**config.mk**
```make
export PLATFORM = ihp-sg13g2
export DESIGN_NAME = count_tick_gen_flat
export DESIGN_NICKNAME = d
export VERILOG_FILES = /design/src/rtl/count_tick_gen_pkg.sv /design/src/rtl/count_tick_gen_if.sv /design/src/rtl/count_tick_gen_prescaler.sv /design/src/rtl/count_tick_gen.sv /design/src/flat_wrapper.sv
export SDC_FILE = /design/constraint.sdc
export NUM_CORES = 1
export LEC_CHECK = 0
export BUFFER_PORTS_ARGS = -buffer_cell sg13g2_buf_2
export CAP_MARGIN = 20
export CORE_ASPECT_RATIO = 1.75
export CORE_MARGIN = 22
export CORE_UTILIZATION = 30
export DETAILED_ROUTE_END_ITERATION = 8
export HOLD_SLACK_MARGIN = 0.06
export MAX_ROUTING_LAYER = Metal4
export PLACE_DENSITY = 0.54
export SLEW_MARGIN = 20
export SYNTH_ARGS = -nofsm -noshare
export SYNTH_HDL_FRONTEND = slang
export SYNTH_SLANG_ARGS = --single-unit
```
**constraint.sdc**
```tcl
create_clock -name clk -period 1.4 [get_ports clk]
set_clock_uncertainty 0.2 [all_clocks]
set_input_delay 0.21 -clock clk [delete_from_list [all_inputs] [get_ports clk]]
set_output_delay 0.21 -clock clk [all_outputs]
set_load 0.03 [all_outputs]
```
**src/rtl/count_tick_gen_pkg.sv**
```systemverilog
// Shared types and constants for the count_tick_gen tick generator.
package count_tick_pkg;

  // Controller states: waiting for start, generating ticks, signalling completion.
  typedef enum logic [1:0] {
    IDLE = 2'd0,
    RUN  = 2'd1,
    DONE = 2'd2
  } tick_state_t;

  // Width of the shots input; the internal shot counter needs one more bit
  // because a programmed 0 stands for 16 ticks.
  localparam int SHOT_W          = 4;
  localparam int SHOT_CNT_W      = SHOT_W + 1;
  localparam int SHOT_ZERO_MEANS = 16;

  // Convert the programmed shot count into the value loaded into the counter.
  function automatic logic [SHOT_CNT_W-1:0] shot_load(input logic [SHOT_W-1:0] shots);
    if (shots == '0) return SHOT_CNT_W'(SHOT_ZERO_MEANS);
    else             return {1'b0, shots};
  endfunction

endpackage

```
**src/rtl/count_tick_gen_if.sv**
```systemverilog
// Control/status bundle between the tick generator and its controller.
// master drives the configuration and start/stop; slave is the generator.
interface count_tick_gen_if #(parameter int WIDTH = 8);
  import count_tick_pkg::*;

  logic [WIDTH-1:0]  div;
  logic [SHOT_W-1:0] shots;
  logic              oneshot;
  logic              start;
  logic              stop;
  logic              t;
  logic              busy;
  logic              done;

  modport master (output div, shots, oneshot, start, stop,
                  input  t, busy, done);
  modport slave  (input  div, shots, oneshot, start, stop,
                  output t, busy, done);
endinterface

```
**src/rtl/count_tick_gen_prescaler.sv**
```systemverilog
// Reloadable down-counter that paces the tick generator. zero flags the
// cycle on which a tick is due; the counter then reloads instead of wrapping.
module count_tick_prescaler #(
  parameter int WIDTH = 8
) (
  input  logic             clk,
  input  logic             rst,
  input  logic             load,
  input  logic             en,
  input  logic [WIDTH-1:0] reload_val,
  output logic             zero
);

  logic [WIDTH-1:0] count_q;

  // Load on start, then count down and reload from zero while enabled.
  // NOTE: sequential state uses <= so every register sees pre-edge values;
  // the synchronous reset lives inside the clocked block.
  always_ff @(posedge clk) begin
    if (!rst) begin
      count_q <= '0;
    end else if (load) begin
      count_q <= reload_val;
    end else if (en) begin
      if (count_q == '0) count_q <= reload_val;
      else               count_q <= count_q - 1'b1;
    end
  end

  assign zero = (count_q == '0);

endmodule

```
**src/rtl/count_tick_gen.sv**
```systemverilog
// Programmable tick generator feeding the t input of the 4-bit down counter.
// Continuous or one-shot burst mode; all outputs registered.
// Optional build macro COUNT_TICK_GEN_DIV_LATCH_EN: capture div at start
// and use that value for every reload instead of reading div live.
module count_tick_gen
  import count_tick_pkg::*;
#(
  parameter int WIDTH = 8
) (
  input  logic             clk,
  input  logic             rst,
  count_tick_gen_if.slave  bus
);

  tick_state_t           state_q, state_d;
  logic [SHOT_CNT_W-1:0] shot_q, shot_d;
  logic                  oneshot_q, oneshot_d;
  logic                  t_d, done_d, busy_d;
  logic                  pre_load, pre_en, pre_zero;
  logic [WIDTH-1:0]      reload_div;
  logic [WIDTH-1:0]      reload_val;

`ifdef COUNT_TICK_GEN_DIV_LATCH_EN
  logic [WIDTH-1:0] div_q;

  // Hold the divisor captured at start for the whole run.
  always_ff @(posedge clk) begin
    if (!rst)          div_q <= '0;
    else if (pre_load) div_q <= bus.div;
  end

  assign reload_div = div_q;
`else
  assign reload_div = bus.div;
`endif

  // The initial load at start always takes the current div.
  assign reload_val = pre_load ? bus.div : reload_div;

  count_tick_prescaler #(.WIDTH(WIDTH)) u_prescaler (
    .clk        (clk),
    .rst        (rst),
    .load       (pre_load),
    .en         (pre_en),
    .reload_val (reload_val),
    .zero       (pre_zero)
  );

  // State register.
  always_ff @(posedge clk) begin
    if (!rst) state_q <= IDLE;
    else      state_q <= state_d;
  end

  // Next-state, prescaler control and next output values.
  // NOTE: every signal gets a default first so no path leaves it unassigned
  // and no latch is inferred.
  always_comb begin
    state_d   = state_q;
    shot_d    = shot_q;
    oneshot_d = oneshot_q;
    t_d       = 1'b0;
    done_d    = 1'b0;
    pre_load  = 1'b0;
    pre_en    = 1'b0;
    unique case (state_q)
      IDLE: begin
        if (bus.start && !bus.stop) begin
          state_d   = RUN;
          pre_load  = 1'b1;
          shot_d    = shot_load(bus.shots);
          oneshot_d = bus.oneshot;
        end
      end
      RUN: begin
        // stop beats a coincident tick; start is ignored here.
        if (bus.stop) begin
          state_d = IDLE;
        end else begin
          pre_en = 1'b1;
          if (pre_zero) begin
            t_d = 1'b1;
            if (oneshot_q) begin
              shot_d = shot_q - 1'b1;
              if (shot_q == SHOT_CNT_W'(1)) state_d = DONE;
            end
          end
        end
      end
      DONE: begin
        // stop has no effect here; completion is always reported.
        done_d  = 1'b1;
        state_d = IDLE;
      end
      default: state_d = IDLE;
    endcase
    busy_d = (state_d != IDLE);
  end

  // Shot counter, mode latch and registered outputs.
  always_ff @(posedge clk) begin
    if (!rst) begin
      shot_q    <= '0;
      oneshot_q <= 1'b0;
      bus.t     <= 1'b0;
      bus.busy  <= 1'b0;
      bus.done  <= 1'b0;
    end else begin
      shot_q    <= shot_d;
      oneshot_q <= oneshot_d;
      bus.t     <= t_d;
      bus.busy  <= busy_d;
      bus.done  <= done_d;
    end
  end

endmodule

```
**src/flat_wrapper.sv**
```systemverilog
// flat-port wrapper written by rule: the top's interface ports become plain ports
module count_tick_gen_flat import count_tick_pkg::*;
#(
  parameter int WIDTH = 8
)
  (clk, rst, bus_div, bus_shots, bus_oneshot, bus_start, bus_stop, bus_t, bus_busy, bus_done);
  count_tick_gen_if #(.WIDTH(WIDTH)) bus_i ();
  input  logic clk;
  input  logic rst;
  input wire logic [$bits(bus_i.div)-1:0] bus_div;
  input wire logic [$bits(bus_i.shots)-1:0] bus_shots;
  input wire logic [$bits(bus_i.oneshot)-1:0] bus_oneshot;
  input wire logic [$bits(bus_i.start)-1:0] bus_start;
  input wire logic [$bits(bus_i.stop)-1:0] bus_stop;
  output wire logic [$bits(bus_i.t)-1:0] bus_t;
  output wire logic [$bits(bus_i.busy)-1:0] bus_busy;
  output wire logic [$bits(bus_i.done)-1:0] bus_done;
  assign bus_i.div = bus_div;
  assign bus_i.shots = bus_shots;
  assign bus_i.oneshot = bus_oneshot;
  assign bus_i.start = bus_start;
  assign bus_i.stop = bus_stop;
  assign bus_t = bus_i.t;
  assign bus_busy = bus_i.busy;
  assign bus_done = bus_i.done;
  count_tick_gen #(.WIDTH(WIDTH)) u_core (.clk(clk), .rst(rst), .bus(bus_i));
endmodule
```
# [Word-level counts from Yosys, hierarchy flattened]
# Index checks and enable logic that the tools add are counted.
[totals] input_bits=17 output_inout_bits=3 ff_bits=19 word_cells=50
[op_classes] eq_ne=7 add_sub_neg=2 muxes=21 bitwise=2 n_reduce_logical=11
[ops] op="$mux W5" count=5
[ops] op="$mux W8" count=3
[ops] op="$mux W2" count=5
[ops] op="$pmux W5 S2" count=1
[ops] op="$logic_not A8 Y1" count=1
[ops] op="$sub A8 B1 Y8 const B" count=1
[ops] op="$mux W1" count=6
[ops] op="$ne A2 B1 Y1 const B" count=3
[ops] op="$reduce_bool A2 Y1" count=3
[ops] op="$eq A5 B1 Y1 const B" count=1
[ops] op="$reduce_and A5 Y1" count=1
[ops] op="$sub A5 B1 Y5 const B" count=1
[ops] op="$logic_not A4 Y1" count=1
[ops] op="$pmux W2 S2" count=1
[ops] op="$reduce_or A3 Y1" count=1
[ops] op="$eq A2 B1 Y1 const B" count=1
[ops] op="$eq A2 B2 Y1 const B" count=1
[ops] op="$logic_not A2 Y1" count=1
[ops] op="$ne A2 B2 Y1 const B" count=1
[ops] op="$not A1 Y1" count=2
[ops] op="$reduce_and A2 Y1" count=1
[ops] op="$logic_and A1 B1 Y1" count=1
[ops] op="$logic_not A1 Y1" count=1

# [Longest topological paths before layout]
# Gate-level depths: netlist of the first run.
[depth] depth_word=7 ltp_mapped=6 mapped_depth_nobuf=5

# [Modules after synthesis]
# From an unflattened synthesis of the first run, not the netlist that was laid out.
[hier_totals] hier_cells=137 area_unflattened_um2=2048.4
[modules_own_cells] mod="count_tick_gen" area_per_inst_um2=1099.5 seq_area_each_um2=538.9 instances=1 cells_each=70
[modules_own_cells] mod="count_tick_prescaler" area_per_inst_um2=948.9 seq_area_each_um2=391.9 instances=1 cells_each=67

# [Least setup slack after synthesis of the first run]
# No wires, ideal clock.
[synth_path] kind="reg2reg" from="reg u_core.u_prescaler.count_q[3]" to="reg u_core.shot_q[0]" t_arrival_ns=0.918 period_less_slack_ns=1.238 path_buffers=0 path_slack_ns=0.162 setup_ns=0.120 stages_incl_launch_ff=6 required_time_ns=1.080 cell_sequence="dfrbpq_1 -> nor4_2 -> nand4_1 -> a22oi_1 -> nand4_1 -> nand2_1"
[synth_via] elab_chain_len=3
[synth_rtl] item="start, declared" line_no="count_tick_gen_prescaler.sv:14" rtl="logic [WIDTH-1:0] count_q;"
[synth_rtl] item="start signal, assigned" line_no="count_tick_gen_prescaler.sv:23" rtl="count_q <= reload_val;"
[synth_rtl] item="start signal, assigned" line_no="count_tick_gen_prescaler.sv:25" rtl="if (count_q == '0) count_q <= reload_val;"
[synth_rtl] item="start signal, assigned" line_no="count_tick_gen_prescaler.sv:26" rtl="else count_q <= count_q - 1'b1;"
[synth_rtl] item="$logic_not A8 Y1" line_no="count_tick_gen_prescaler.sv:30" rtl="assign zero = (count_q == '0);"
[synth_rtl] item="$ne A2 B1 Y1 (no source line)"
[synth_rtl] item="$reduce_and A5 Y1 (no source line)"
[synth_rtl] item="end signal, assigned" line_no="count_tick_gen.sv:109" rtl="shot_q <= shot_d;"
[synth_rtl] item="end, declared" line_no="count_tick_gen.sv:16" rtl="logic [SHOT_CNT_W-1:0] shot_q, shot_d;"
# No other way between the ends.
# A chain may end at the register's enable or synchronous reset.

# [Worst setup path in the final report of the first run]
[layout_path] from="reg u_core.u_prescaler.count_q[7]" to="reg u_core.shot_q[2]"
# Same word-level chain as after synthesis.

==> Implementation_results.wiki, run 1 <==
{| class="wikitable"
! Metric !! Value
|-
| Run status || finished, final reports clean
|-
| Total area of multi-input combinational cells || 0.00107 sq mm
|-
| Fraction of final layout cells with drive strength greater than 1 || roughly 17%
|-
| Pins over their fanout limit || 0
|-
| Clock tree from TritonCTS || built
|-
| Cell with the most instances after synthesis || sg13g2_dfrbpq_1
|-
| Nature of the critical path startpoint || flop
|-
| Metal3 wirelength from detailed routing || between 1.5 and 2 mm
|-
| Number of pins exceeding their max-slew limit in the final report || 0
|-
| P_leak || around 270 nW
|-
| CP arrival || around 1.2 ns
|-
| Half-perimeter wire length after placement || 3.57 mm
|-
| Wire length of the first global-routing pass || between 6 and 7 mm
|-
| DRC violation count after routing || 0
|-
| Violation count after the first detailed-route iteration || 70
|-
| Final setup fails || 0
|-
| Final count of hold timing violations || 0
|-
| Worst-path fanout max || 5
|-
| Maximum Capacitance Violations || 0
|-
| Worst hold-check path type || primary input to flop
|-
| Tap cells || 0
|-
| Layer with the highest usage after global routing || Metal2
|-
| Mean cell area of the mapped netlist || roughly 15 sq um
|-
| Clock network latency to the later pin of the worst-skew pair || 0.19 ns
|-
| Number of ports placed on the die boundary || 20
|-
| Area share of the largest cell type after synthesis || between 40% and 50%
|-
| Chain of cells forming the critical path || or4_1 > nor3_2 > nand3_1 > nor3_1 > o21ai_1
|-
| Part of the Yosys area used for sequential elements || 44.2%
|-
| Number of core rows || 29
|-
| Max transition margin || a little under 90%
|-
| Number of instances resized during post-cts repair || 0
|-
| Number of buffers inserted during clock tree synthesis || 5
|-
| Clk pin slew, worst setup/hold paths || approximately 0.040 ns
|-
| Total power || between 0.001 and 0.0015 W
|-
| CP max stage cell || sg13g2_or4_1
|-
| Chip Height || approximately 150 um
|-
| Number of library cell types mapped by synthesis || 29
|-
| Final total negative setup slack || 0 ns
|-
| CTS sink count || 19
|-
| Slew of the pin with the lowest slew margin || ~0.28 ns
|-
| Number of port buffers || 19
|-
| Top cells by area in the synthesized netlist || sg13g2_dfrbpq_1 44%, sg13g2_o21ai_1 5.2%, sg13g2_nand2b_1 4.3%
|-
| Root buffer cell || sg13g2_buf_4
|-
| Top cell types by occurrence after synthesis || 19 x sg13g2_dfrbpq_1, 12 x sg13g2_o21ai_1, 11 x sg13g2_inv_1, 10 x sg13g2_nand2b_1, 10 x sg13g2_nor2_1
|-
| Crit path largest cell delay || between 0.2 and 0.3 ns
|-
| CP endpoint kind || flop
|-
| Mapped Area || between 0.002 and 0.0025 sq mm
|-
| Final layout net count || around 210
|-
| Peak supply drop || 5370 uV
|-
| Antenna violations before repair || 0
|-
| Layout overhead on the synthesized area || 25.6%
|-
| Largest net degree at the start of global routing || 9
|-
| Total area of sequential cells || ~930 sq um
|-
| Initial core utilization || 30.5%
|-
| Drt wl/cell || ~22 um
|-
| Routed Metal2 length || roughly 2.5 mm
|-
| Diodes inserted || 0
|-
| Number of nets with antenna violations after detailed routing || 0
|-
| H-tree levels || 2
|-
| Internal || around 0.0010 W
|-
| Share of total power consumed by net switching || 20.8%
|-
| Die area || between 0.015 and 0.02 sq mm
|-
| Length of the first detailed-routing pass in iterations || 4
|-
| Global-route congestion overflow total || 0
|-
| Sequential share of power || slightly above 60%
|-
| Max Root-Sink Buffers || 2
|-
| Most used flip-flop cell after synthesis || sg13g2_dfrbpq_1
|-
| Fillcell total || roughly 460
|-
| Global routing Metal4 resource utilization || less than 1%
|-
| Fraction of the cycle the final worst path needs || just over 90%
|-
| DR WL Metal4 || roughly 220 um
|-
| Number of synthesized register bits || 19
|-
| Areal power density over the cells || ~490 mW/mm^2
|-
| Critical path class || flop to flop
|-
| CP Data Required Time || 1.27 ns
|-
| Combinational cell fraction of total power || between 10% and 20%
|-
| Synthesized netlist cell count || 137
|-
| Total number of yosys warnings || 1
|-
| Core Region || 0.00689 sq mm
|-
| Routability cong. || between 0.5 and 0.6
|-
| Routed WL || 4.31 mm
|-
| Max Clk Rate || ~770 MHz
|-
| GR Layer Usage Metal2 || between 10% and 20%
|-
| Gr usage total || between 5 and 6%
|-
| Die span in x || around 110 um
|-
| Vias in the first global route || between 1000 and 1500
|-
| Average via count per standard cell || 5.74
|-
| Metal3 routing resource usage after global routing || under 10%
|-
| Switching power summed over all nets || about 0.00027 W
|-
| Number of vias after detailed routing || roughly 1100
|-
| Cell taking the most area after synthesis || sg13g2_dfrbpq_1
|-
| Final critical delay including setup and external delays || around 1.3 ns
|-
| Clock Power Share || about a fifth
|}
stage by stage:
stage / worst slack, ns / area, sq um / hold WS, ns / utilization, % / cells
finish: 0.0989 / 2640 / 0.0807 / 38.4 / 195
global route: -0.0167 / 2640 / 0.0906 / 38.4 / 195
CTS: 0.0402 / 2630 / 0.0789 / 38.2 / 194
detailed placement: 0.0503 / 2470 / 0.118 / 35.9 / 183
global placement: 0.0655 / 2470 / 0.114 / 35.9 / 183
floorplan: 0.162 / 2240 / 0.0848 / - / 155
timing repair:
action | 4_1_cts | 5_1_grt
hold buffers | 5 | 0
setup buffers | 0 | 1
endpoints found under the setup margin | 0 | 5
endpoints found under the hold margin | 8 | 0
area by class of cell:
type,instances,share of cell area [%]
multi-input combinational,101,40.4
sequential,19,35.2
timing repair buffer,39,13.9
tie,19,5.22
clock buffer,5,2.75
inverter,11,2.26
clock inverter,1,0.206
worst paths after layout:
kind                                                            startpoint                                          to  slack (ns)  cells past startpoint
worst max-delay path            u_core.u_prescaler.count_q[7]$_SDFFE_PN0P_               u_core.shot_q[2]$_SDFFE_PN0P_         0.1                      5
worst max register to register  u_core.u_prescaler.count_q[7]$_SDFFE_PN0P_               u_core.shot_q[2]$_SDFFE_PN0P_         0.1                      5
worst min-delay path                                            bus_div[7]  u_core.u_prescaler.count_q[7]$_SDFFE_PN0P_        0.08                      5
worst min register to register               u_core.shot_q[4]$_SDFFE_PN0P_               u_core.shot_q[4]$_SDFFE_PN0P_        0.13                      2
kinds of logic after synthesis:
| group | share of synthesized area (%) |
|---|---|
| AND/OR/NAND/NOR | 30.8 |
| other | 0.345 |
| multiplexers | 4.40 |
| flip-flops | 44.2 |
| AO/OA/AOI/OAI | 15.6 |
| buffers and inverters | 4.66 |
routing by layer:
layer,vias to the layer above,part of all wire [%]
Metal3,24,36
Metal1,613,-
Metal5,-,0
Metal4,0,5.2
Metal2,482,58
power by group through the flow:
stage	clock network [W]	registers, W	logic [W]
floorplan	0	0.000806	0.000163
global placement	0	0.000806	0.000228
detailed placement	0	0.000807	0.000229
CTS	0.000268	0.000798	0.000238
global route	0.000291	0.000800	0.000265
finish	0.000259	0.000798	0.000238
cell usage in the layout (no fill, tap or decap):
| cell type | instances |
|---|---|
| sg13g2_a21o_1 | 1 |
| sg13g2_a21oi_1 | 8 |
| sg13g2_a221oi_1 | 4 |
| sg13g2_a22oi_1 | 7 |
| sg13g2_and2_1 | 1 |
| sg13g2_and3_1 | 3 |
| sg13g2_and4_1 | 1 |
| sg13g2_buf_1 | 12 |
| sg13g2_buf_2 | 22 |
| sg13g2_buf_4 | 5 |
| sg13g2_dfrbpq_1 | 19 |
| sg13g2_dlygate4sd3_1 | 5 |
| sg13g2_inv_1 | 12 |
| sg13g2_mux2_1 | 4 |
| sg13g2_mux2_2 | 1 |
| sg13g2_nand2_1 | 6 |
| sg13g2_nand2b_1 | 10 |
| sg13g2_nand3_1 | 9 |
| sg13g2_nand3b_1 | 1 |
| sg13g2_nand4_1 | 3 |
| sg13g2_nor2_1 | 10 |
| sg13g2_nor2b_1 | 2 |
| sg13g2_nor2b_2 | 1 |
| sg13g2_nor3_1 | 6 |
| sg13g2_nor3_2 | 1 |
| sg13g2_nor4_1 | 4 |
| sg13g2_nor4_2 | 3 |
| sg13g2_o21ai_1 | 12 |
| sg13g2_or3_1 | 1 |
| sg13g2_or4_1 | 2 |
| sg13g2_tiehi | 19 |
worst max-delay path: cells and delay by family (launching register included):
kind | cells | cell delay, ns
simple gates | 4 | 0.69
flops | 1 | 0.22
compound gates | 1 | 0.08
sequential cells by signal, summed over array words and instances (netlist names):
register,count
u_core.oneshot_q,1
u_core.u_prescaler.count_q,8
u_core.shot_q,5
u_core.bus.done,1
u_core.bus.t,1
u_core.bus.busy,1
u_core.state_q,2
Note: power is estimated with default switching activity, not from simulation.
==> run 2: changes to the inputs <==
--- a/config.mk
+++ b/config.mk
@@ -14,6 +14,7 @@
 export HOLD_SLACK_MARGIN = 0.06
 export MAX_ROUTING_LAYER = Metal4
 export PLACE_DENSITY = 0.54
+export REMOVE_ABC_BUFFERS = 1
 export SLEW_MARGIN = 20
 export SYNTH_ARGS = -nofsm -noshare
 export SYNTH_HDL_FRONTEND = slang
==> run 2 against run 1 <==
  * Clock power grew 2%
  * Global-route usage grew 0.17 points
  * Count of clock-buffer cells in the layout unchanged
  * Die area stayed put
  * Critical path depth unchanged
  * Final cell count up 0.51%
==> Implementation_results.wiki, run 2 (synthesis gave the netlist of run 1 again) <==
{| class="wikitable"
! Metric !! Value
|-
| CP top delay family || simple AND/OR/NAND/NOR gates
|-
| Number of nets with antenna violations after detailed routing || 0
|-
| Antenna violations before repair || 0
|-
| Crit path largest cell delay || between 0.2 and 0.3 ns
|-
| Number of vias after detailed routing || approximately 1100
|-
| Unrepaired setup endpoints after global routing || false
|-
| Critical path class || flop to flop
|-
| Worst Setup SP || u_core.u_prescaler.count_q[0]$_SDFFE_PN0P_
|-
| Number of core rows || 29
|-
| Number of ports placed on the die boundary || 20
|-
| CP Depth || 5
|-
| DRC violation count after routing || 0
|-
| Die area || around 0.017 sq mm
|-
| Root buffer cell || sg13g2_buf_4
|-
| DR WL Metal4 || ~210 um
|-
| P_leak || about 270 nW
|-
| Worst-path fanout max || 7
|-
| Fraction of final layout cells with drive strength greater than 1 || ~16%
|-
| Vias in the first global route || 1194
|-
| Final layout net count || 214
|-
| Top layer in use || Metal4
|-
| Run status || finished, final reports clean
|-
| Final setup fails || 0
|-
| Max Clk Rate || 756 MHz
|-
| Routed WL || between 4 and 5 mm
|-
| Routability cong. || about 0.57
|-
| Average via count per standard cell || slightly below 6
|-
| Reg-to-Reg End || u_core.shot_q[2]$_SDFFE_PN0P_
|-
| Placement-stage worst setup slack || about 0.023 ns
|-
| Wire length of the first global-routing pass || 7.18 mm
|-
| Clock network latency to the later pin of the worst-skew pair || between 0.15 and 0.2 ns
|-
| Tap cells || 0
|-
| CTS sink count || 19
|-
| CP max stage cell || sg13g2_or3_1
|-
| Final total negative setup slack || 0 ns
|-
| Length of the first detailed-routing pass in iterations || 4
|-
| Number of cell instances on the worst register-to-register path || 5
|-
| Max Root-Sink Buffers || 2
|-
| Initial core utilization || about 31%
|-
| Largest net degree at the start of global routing || 9
|-
| Nature of the critical path startpoint || flop
|-
| Layout overhead on the synthesized area || 25.5%
|-
| Worst setup path endpoint || u_core.shot_q[2]$_SDFFE_PN0P_
|-
| Half-perimeter wire length after placement || around 3.6 mm
|-
| Drt wl/cell || about 23 um
|-
| Most used cells in the layout excluding fill and tap cells || 20 x sg13g2_buf_2, 19 x sg13g2_dfrbpq_1, 19 x sg13g2_tiehi, 16 x sg13g2_buf_1
|-
| Max transition margin || about nine tenths
|-
| Worst setup slack for register-to-register paths || between 0.07 and 0.08 ns
|-
| Gr usage total || 5.61%
|-
| Crit Reg-Reg Startpoint || u_core.u_prescaler.count_q[0]$_SDFFE_PN0P_
|-
| Maximum Capacitance Violations || 0
|-
| Die span in x || between 100 and 150 um
|-
| Final worst setup slack || roughly 0.077 ns
|-
| Global-route congestion overflow total || 0
|-
| Final critical delay including setup and external delays || 1.32 ns
|-
| Flip-flop count of the largest register, all copies and words added || 8
|-
| Most flop-heavy register || u_core.u_prescaler.count_q
|-
| CP arrival || between 1 and 1.5 ns
|-
| CP endpoint kind || flop
|-
| Peak supply drop || 3870 uV
|-
| Total power || 0.00130 W
|-
| Clk pin slew, worst setup/hold paths || ~0.04 ns
|-
| Areal power density over the cells || ~490 mW/mm^2
|-
| Core Region || 0.00689 sq mm
|-
| CP Data Required Time || 1.27 ns
|-
| H-tree levels || 2
|-
| Worst hold-check path type || primary input to flop
|-
| Clock tree from TritonCTS || built
|-
| Fillcell total || roughly 470
|-
| Fraction of the cycle the final worst path needs || between 90 and 100%
|-
| Slew of the pin with the lowest slew margin || approximately 0.25 ns
|-
| Pins over their fanout limit || 0
|-
| Violation count after the first detailed-route iteration || between 80 and 90
|-
| Final count of hold timing violations || 0
|-
| Chip Height || roughly 150 um
|-
| Metal3 wirelength from detailed routing || approximately 1.6 mm
|-
| Number of port buffers || 19
|-
| Chain of cells forming the critical path || or3_1 > nor3_2 > nand3_1 > nor3_1 > o21ai_1
|-
| Top flop regs || u_core.u_prescaler.count_q x8, u_core.shot_q x5, u_core.state_q x2
|-
| Number of buffers inserted during clock tree synthesis || 5
|-
| Utilization after layout || between 30% and 40%
|-
| Routed Metal2 length || 2.70 mm
|-
| Diodes inserted || 0
|-
| Sum of buffers and inverters on the critical path || 0
|-
| Number of pins exceeding their max-slew limit in the final report || 0
|-
| Most common library cell in the layout ignoring fill and taps || sg13g2_buf_2
|}
run 2: changes by cell type in the layout (fill, tap and decap cells not counted), sizes merged:
cell,previous run,this run
dlygate4sd3,5,4
buf,39,41
run 2: worst min path at each step:
stage,startpoint,endpoint,slack (ns),cells after the start
6_report,bus_div[6],u_core.u_prescaler.count_q[6]$_SDFFE_PN0P_,0.06,3
4_1_cts,bus_div[6],u_core.u_prescaler.count_q[6]$_SDFFE_PN0P_,0.06,3
3_3_place_gp,u_core.shot_q[4]$_SDFFE_PN0P_,u_core.shot_q[4]$_SDFFE_PN0P_,0.11,2
5_1_grt,bus_div[6],u_core.u_prescaler.count_q[6]$_SDFFE_PN0P_,0.06,3
3_5_place_dp,u_core.shot_q[3]$_SDFFE_PN0P_,u_core.shot_q[3]$_SDFFE_PN0P_,0.12,2
2_1_floorplan,u_core.shot_q[3]$_SDFFE_PN0P_,u_core.shot_q[3]$_SDFFE_PN0P_,0.08,2
run 2: cell type report:
type,count,area [sq um],share of cell area [%]
tie cells,19,138,5.22
inverters,11,59.9,2.27
repair buffers,40,363,13.7
clock buffers,5,72.6,2.75
flip-flops and latches,19,931,35.2
multi-input cells,101,1070,40.6
clock inverters,1,5.44,0.206
run 2: power by group:
| part | switching (W) | total, W | internal, W |
|---|---|---|---|
| logic | 0.000127 | 0.000240 | 0.000113 |
| clock network | 0.000130 | 0.000263 | 0.000134 |
| registers | 0.0000220 | 0.000798 | 0.000776 |
| total | 0.000279 | 0.00130 | 0.00102 |
run 2: what timing repair did:
item	CTS	global route
hold endpoints to repair	4	0
resized for setup	0	1
endpoints found under the setup margin	0	8
hold buffers	4	0
setup buffers	0	2
run 2: routing by layer:
metal / GRT usage (%) / vias to the layer above
Metal2: 11.5 / 493
Metal4: 0.176 / 0
Metal1: - / 614
Metal5: - / -
Metal3: 5.29 / 31
run 2: through the flow:
step	hold WS, ns	instances	cell area (sq um)
finish	0.0640	196	2640
floorplan	0.0848	150	2200
detailed placement	0.118	184	2480
global placement	0.112	184	2480
global route	0.0623	196	2640
CTS	0.0605	194	2620
run 2: worst reg2reg max path: cells and delay by family (launching register included):
kind | cells | stage delay (ns)
AND/OR/NAND/NOR | 4 | 0.71
flip-flops | 1 | 0.21
AO/OA/AOI/OAI | 1 | 0.08
==> run 3: changes to the inputs <==
--- a/config.mk
+++ b/config.mk
@@ -5,9 +5,9 @@
 export SDC_FILE = /design/constraint.sdc
 export NUM_CORES = 1
 export LEC_CHECK = 0
+export ABC_AREA = 1
 export BUFFER_PORTS_ARGS = -buffer_cell sg13g2_buf_2
 export CAP_MARGIN = 20
-export CORE_ASPECT_RATIO = 1.75
 export CORE_MARGIN = 22
 export CORE_UTILIZATION = 30
 export DETAILED_ROUTE_END_ITERATION = 8
==> run 3 against run 2 <==
  * Synthesized cell count increased by 6.6%
  * Critical path depth increased by 4
  * Hold slack improved by 0.0083 ns
  * Sequential share of layout area increased by 0.28 points
  * Sequential power increased by 4.3%
  * Area after synthesis decreased by 5.3%
==> Implementation_results.wiki, run 3 <==
{| class="wikitable"
! Metric !! Value
|-
| Number of synthesized register bits || 19
|-
| Average via count per standard cell || 4.97
|-
| Chip Height || approximately 130 um
|-
| Max Root-Sink Buffers || 2
|-
| Number of buffers inserted during clock tree synthesis || 5
|-
| Final setup fails || 0
|-
| Gr usage total || 5.06%
|-
| Top flop regs || u_core.u_prescaler.count_q x8, u_core.shot_q x5, u_core.state_q x2
|-
| Most flop-heavy register || u_core.u_prescaler.count_q
|-
| Internal || 0.00110 W
|-
| DRC violation count after routing || 0
|-
| Max Clk Rate || about 760 MHz
|-
| Most used flip-flop cell after synthesis || sg13g2_dfrbpq_1
|-
| Worst hold-check path type || primary input to flop
|-
| Number of nets with antenna violations after detailed routing || 0
|-
| Number of pins exceeding their max-slew limit in the final report || 0
|-
| Core Region || around 0.0064 sq mm
|-
| Synthesized netlist cell count || approximately 150
|-
| Root buffer cell || sg13g2_buf_4
|-
| P_leak || approximately 240 nW
|-
| CP top delay family || simple AND/OR/NAND/NOR gates
|-
| Area share of the largest cell type after synthesis || between 40 and 50%
|-
| Run status || finished, final reports clean
|-
| Fraction of final layout cells with drive strength greater than 1 || 20.3%
|-
| Sum of buffers and inverters on the critical path || 3
|-
| Global-route congestion overflow total || 0
|-
| Routed Metal2 length || ~2.1 mm
|-
| DR WL Metal4 || 42 um
|-
| Antenna violations before repair || 0
|-
| Unrepaired setup endpoints after global routing || false
|-
| Clk pin slew, worst setup/hold paths || 0.04 ns
|-
| Most common library cell in the layout ignoring fill and taps || sg13g2_nand2_1
|-
| Total number of yosys warnings || 1
|-
| Combinational cell fraction of total power || 25.3%
|-
| Worst-path fanout max || 8
|-
| Switching power summed over all nets || 0.000348 W
|-
| Final total negative setup slack || 0 ns
|-
| Final layout net count || approximately 230
|-
| Routability cong. || around 0.6
|-
| Diodes inserted || 0
|-
| Final worst hold slack || 0.0723 ns
|-
| Layout overhead on the synthesized area || 31.9%
|-
| Flip-flop count of the largest register, all copies and words added || 8
|-
| Clock network latency to the later pin of the worst-skew pair || between 0.15 and 0.2 ns
|-
| Final critical delay including setup and external delays || between 1 and 1.5 ns
|-
| Metal3 wirelength from detailed routing || ~1.6 mm
|-
| H-tree levels || 2
|-
| Vias in the first global route || between 1000 and 1500
|-
| Slew of the pin with the lowest slew margin || roughly 0.30 ns
|-
| Utilization after layout || between 40% and 50%
|-
| Cell taking the most area after synthesis || sg13g2_dfrbpq_1
|-
| Areal power density over the cells || ~550 mW/mm^2
|-
| CP arrival || 1.18 ns
|-
| Routed WL || roughly 3.8 mm
|-
| Number of vias after detailed routing || 1029
|-
| Top cell types by occurrence after synthesis || 23 x sg13g2_nand2_1, 19 x sg13g2_dfrbpq_1, 18 x sg13g2_nor2_1, 16 x sg13g2_inv_1, 15 x sg13g2_o21ai_1
|-
| Drt wl/cell || around 18 um
|-
| Crit path largest cell delay || around 0.21 ns
|-
| Nature of the critical path startpoint || flop
|-
| Number of ports placed on the die boundary || 20
|-
| Critical path class || flop to flop
|-
| Most used cells in the layout excluding fill and tap cells || 23 x sg13g2_nand2_1, 20 x sg13g2_buf_2, 19 x sg13g2_tiehi, 18 x sg13g2_nor2_1
|-
| Die span in x || between 100 and 150 um
|-
| Pins over their fanout limit || 0
|-
| Violation count after the first detailed-route iteration || 28
|-
| Largest net degree at the start of global routing || 9
|-
| Max transition margin || ~88%
|-
| Length of the first detailed-routing pass in iterations || 4
|-
| Top cells by area in the synthesized netlist || sg13g2_dfrbpq_1 47%, sg13g2_nand2_1 8.4%, sg13g2_o21ai_1 6.8%
|-
| Final count of hold timing violations || 0
|-
| Die area || 0.0158 sq mm
|-
| CTS sink count || 19
|-
| Half-perimeter wire length after placement || a little over 3 mm
|-
| Wire length of the first global-routing pass || approximately 6.3 mm
|-
| Chain of cells forming the critical path || inv_1 > nand4_1 > nor3_2 > nand2_2 > nand2_2 > buf_8 > inv_4 > o21ai_1 > o21ai_1
|-
| Maximum Capacitance Violations || 0
|-
| Cell with the most instances after synthesis || sg13g2_nand2_1
|-
| Part of the Yosys area used for sequential elements || 46.7%
|-
| CP max stage cell || sg13g2_dfrbpq_1
|-
| CP endpoint kind || flop
|-
| Fraction of the cycle the final worst path needs || between 90% and 100%
|-
| Clock Power Share || between 10% and 20%
|-
| Clock tree from TritonCTS || built
|-
| Number of core rows || 21
|-
| CP Data Required Time || 1.27 ns
|-
| Tap cells || 0
|-
| Number of library cell types mapped by synthesis || 21
|-
| Mean cell area of the mapped netlist || approximately 14 sq um
|-
| Peak supply drop || ~21000 uV
|-
| Share of total power consumed by net switching || approximately a quarter
|-
| Sequential share of power || between 50% and 60%
|-
| Initial core utilization || between 30% and 40%
|-
| Mapped Area || 0.00199 sq mm
|-
| Number of port buffers || 19
|}
run 3: cell types whose count changed after synthesis, moves of 4 or more:
cell,delta
sg13g2_a22oi_1,-6
sg13g2_nand2_1,+17
sg13g2_nor2_1,+8
sg13g2_inv_1,+5
sg13g2_nand2b_1,-6
sg13g2_a221oi_1,-4
sg13g2_nor4_1,-4
sg13g2_nand2_2,+5
sg13g2_nor2_2,+5
sg13g2_mux2_1,-4
run 3: power groups by stage:
stage / clock network (W) / registers [W] / logic [W]
after floorplan: 0 / 0.000836 / 0.000226
final: 0.000252 / 0.000832 / 0.000366
after CTS: 0.000267 / 0.000830 / 0.000364
after detailed placement: 0 / 0.000839 / 0.000344
after global placement: 0 / 0.000838 / 0.000340
after global routing: 0.000290 / 0.000836 / 0.000409
run 3: final cells by class:
type / count / area (sq um)
Clock buffer: 5 / 72.6
Clock inverter: 1 / 5.44
Fill cell: 441 / 3810
Inverter: 19 / 112
Multi-Input combinational cell: 106 / 940
Sequential cell: 19 / 934
Tie cell: 19 / 138
Timing Repair Buffer: 38 / 428
run 3: final timing paths:
check | start | to | slack (ns) | cells past startpoint
max reg2reg | u_core.u_prescaler.count_q[2]$_SDFFE_PN0P_ | u_core.u_prescaler.count_q[6]$_SDFFE_PN0P_ | 0.08 | 9
min reg2reg | u_core.state_q[0]$_SDFF_PN0_ | u_core.bus.done$_SDFF_PN0_ | 0.07 | 1
min | rst | u_core.bus.done$_SDFF_PN0_ | 0.07 | 3
max | u_core.u_prescaler.count_q[2]$_SDFFE_PN0P_ | u_core.u_prescaler.count_q[6]$_SDFFE_PN0P_ | 0.08 | 9
run 3: worst register-to-register path: stages (launching register included):
cell	delay [ns]
sg13g2_dfrbpq_1	0.21
sg13g2_inv_1	0.05
sg13g2_nand4_1	0.14
sg13g2_nor3_2	0.13
sg13g2_nand2_2	0.11
sg13g2_nand2_2	0.08
sg13g2_buf_8	0.10
sg13g2_inv_4	0.03
sg13g2_o21ai_1	0.08
sg13g2_o21ai_1	0.07
run 3: cells by family (layout without fill, tap and decap cells):
| family | count (synthesis) | count (layout) | share of synthesized area [%] |
|---|---|---|---|
| buf+inv | 20 | 63 | 5.82 |
| compound gates | 25 | 25 | 11.6 |
| xor+xnor | 3 | 3 | 2.18 |
| flops | 19 | 19 | 46.7 |
| simple gates | 78 | 78 | 33.3 |
| other cells | 1 | 19 | 0.364 |
run 3: through the flow:
stage / setup WS [ns] / total power, W / instance area [sq um] / instances
after floorplan: 0.0572 / 0.00106 / 2120 / 163
after global placement: 0.0880 / 0.00118 / 2360 / 190
after detailed placement: 0.0823 / 0.00118 / 2360 / 190
after CTS: 0.0651 / 0.00146 / 2620 / 207
after global routing: 0.000485 / 0.00153 / 2630 / 207
final: 0.0848 / 0.00145 / 2630 / 207
run 3: what timing repair did:
item                       in CTS  in global routing
hold buffers                   11                  0
setup endpoints to repair       0                  2
setup buffers                   0                  0
resized for setup               0                  4
hold endpoints to repair       10                  0
run 3: metal layers:
metal / vias to the layer above / share of wire, % / GRT usage, %
Metal3: 15 / 43 / 5.41
Metal5: - / 0 / -
Metal4: 0 / 1.1 / 0
Metal1: 594 / - / -
Metal2: 420 / 56 / 9.65
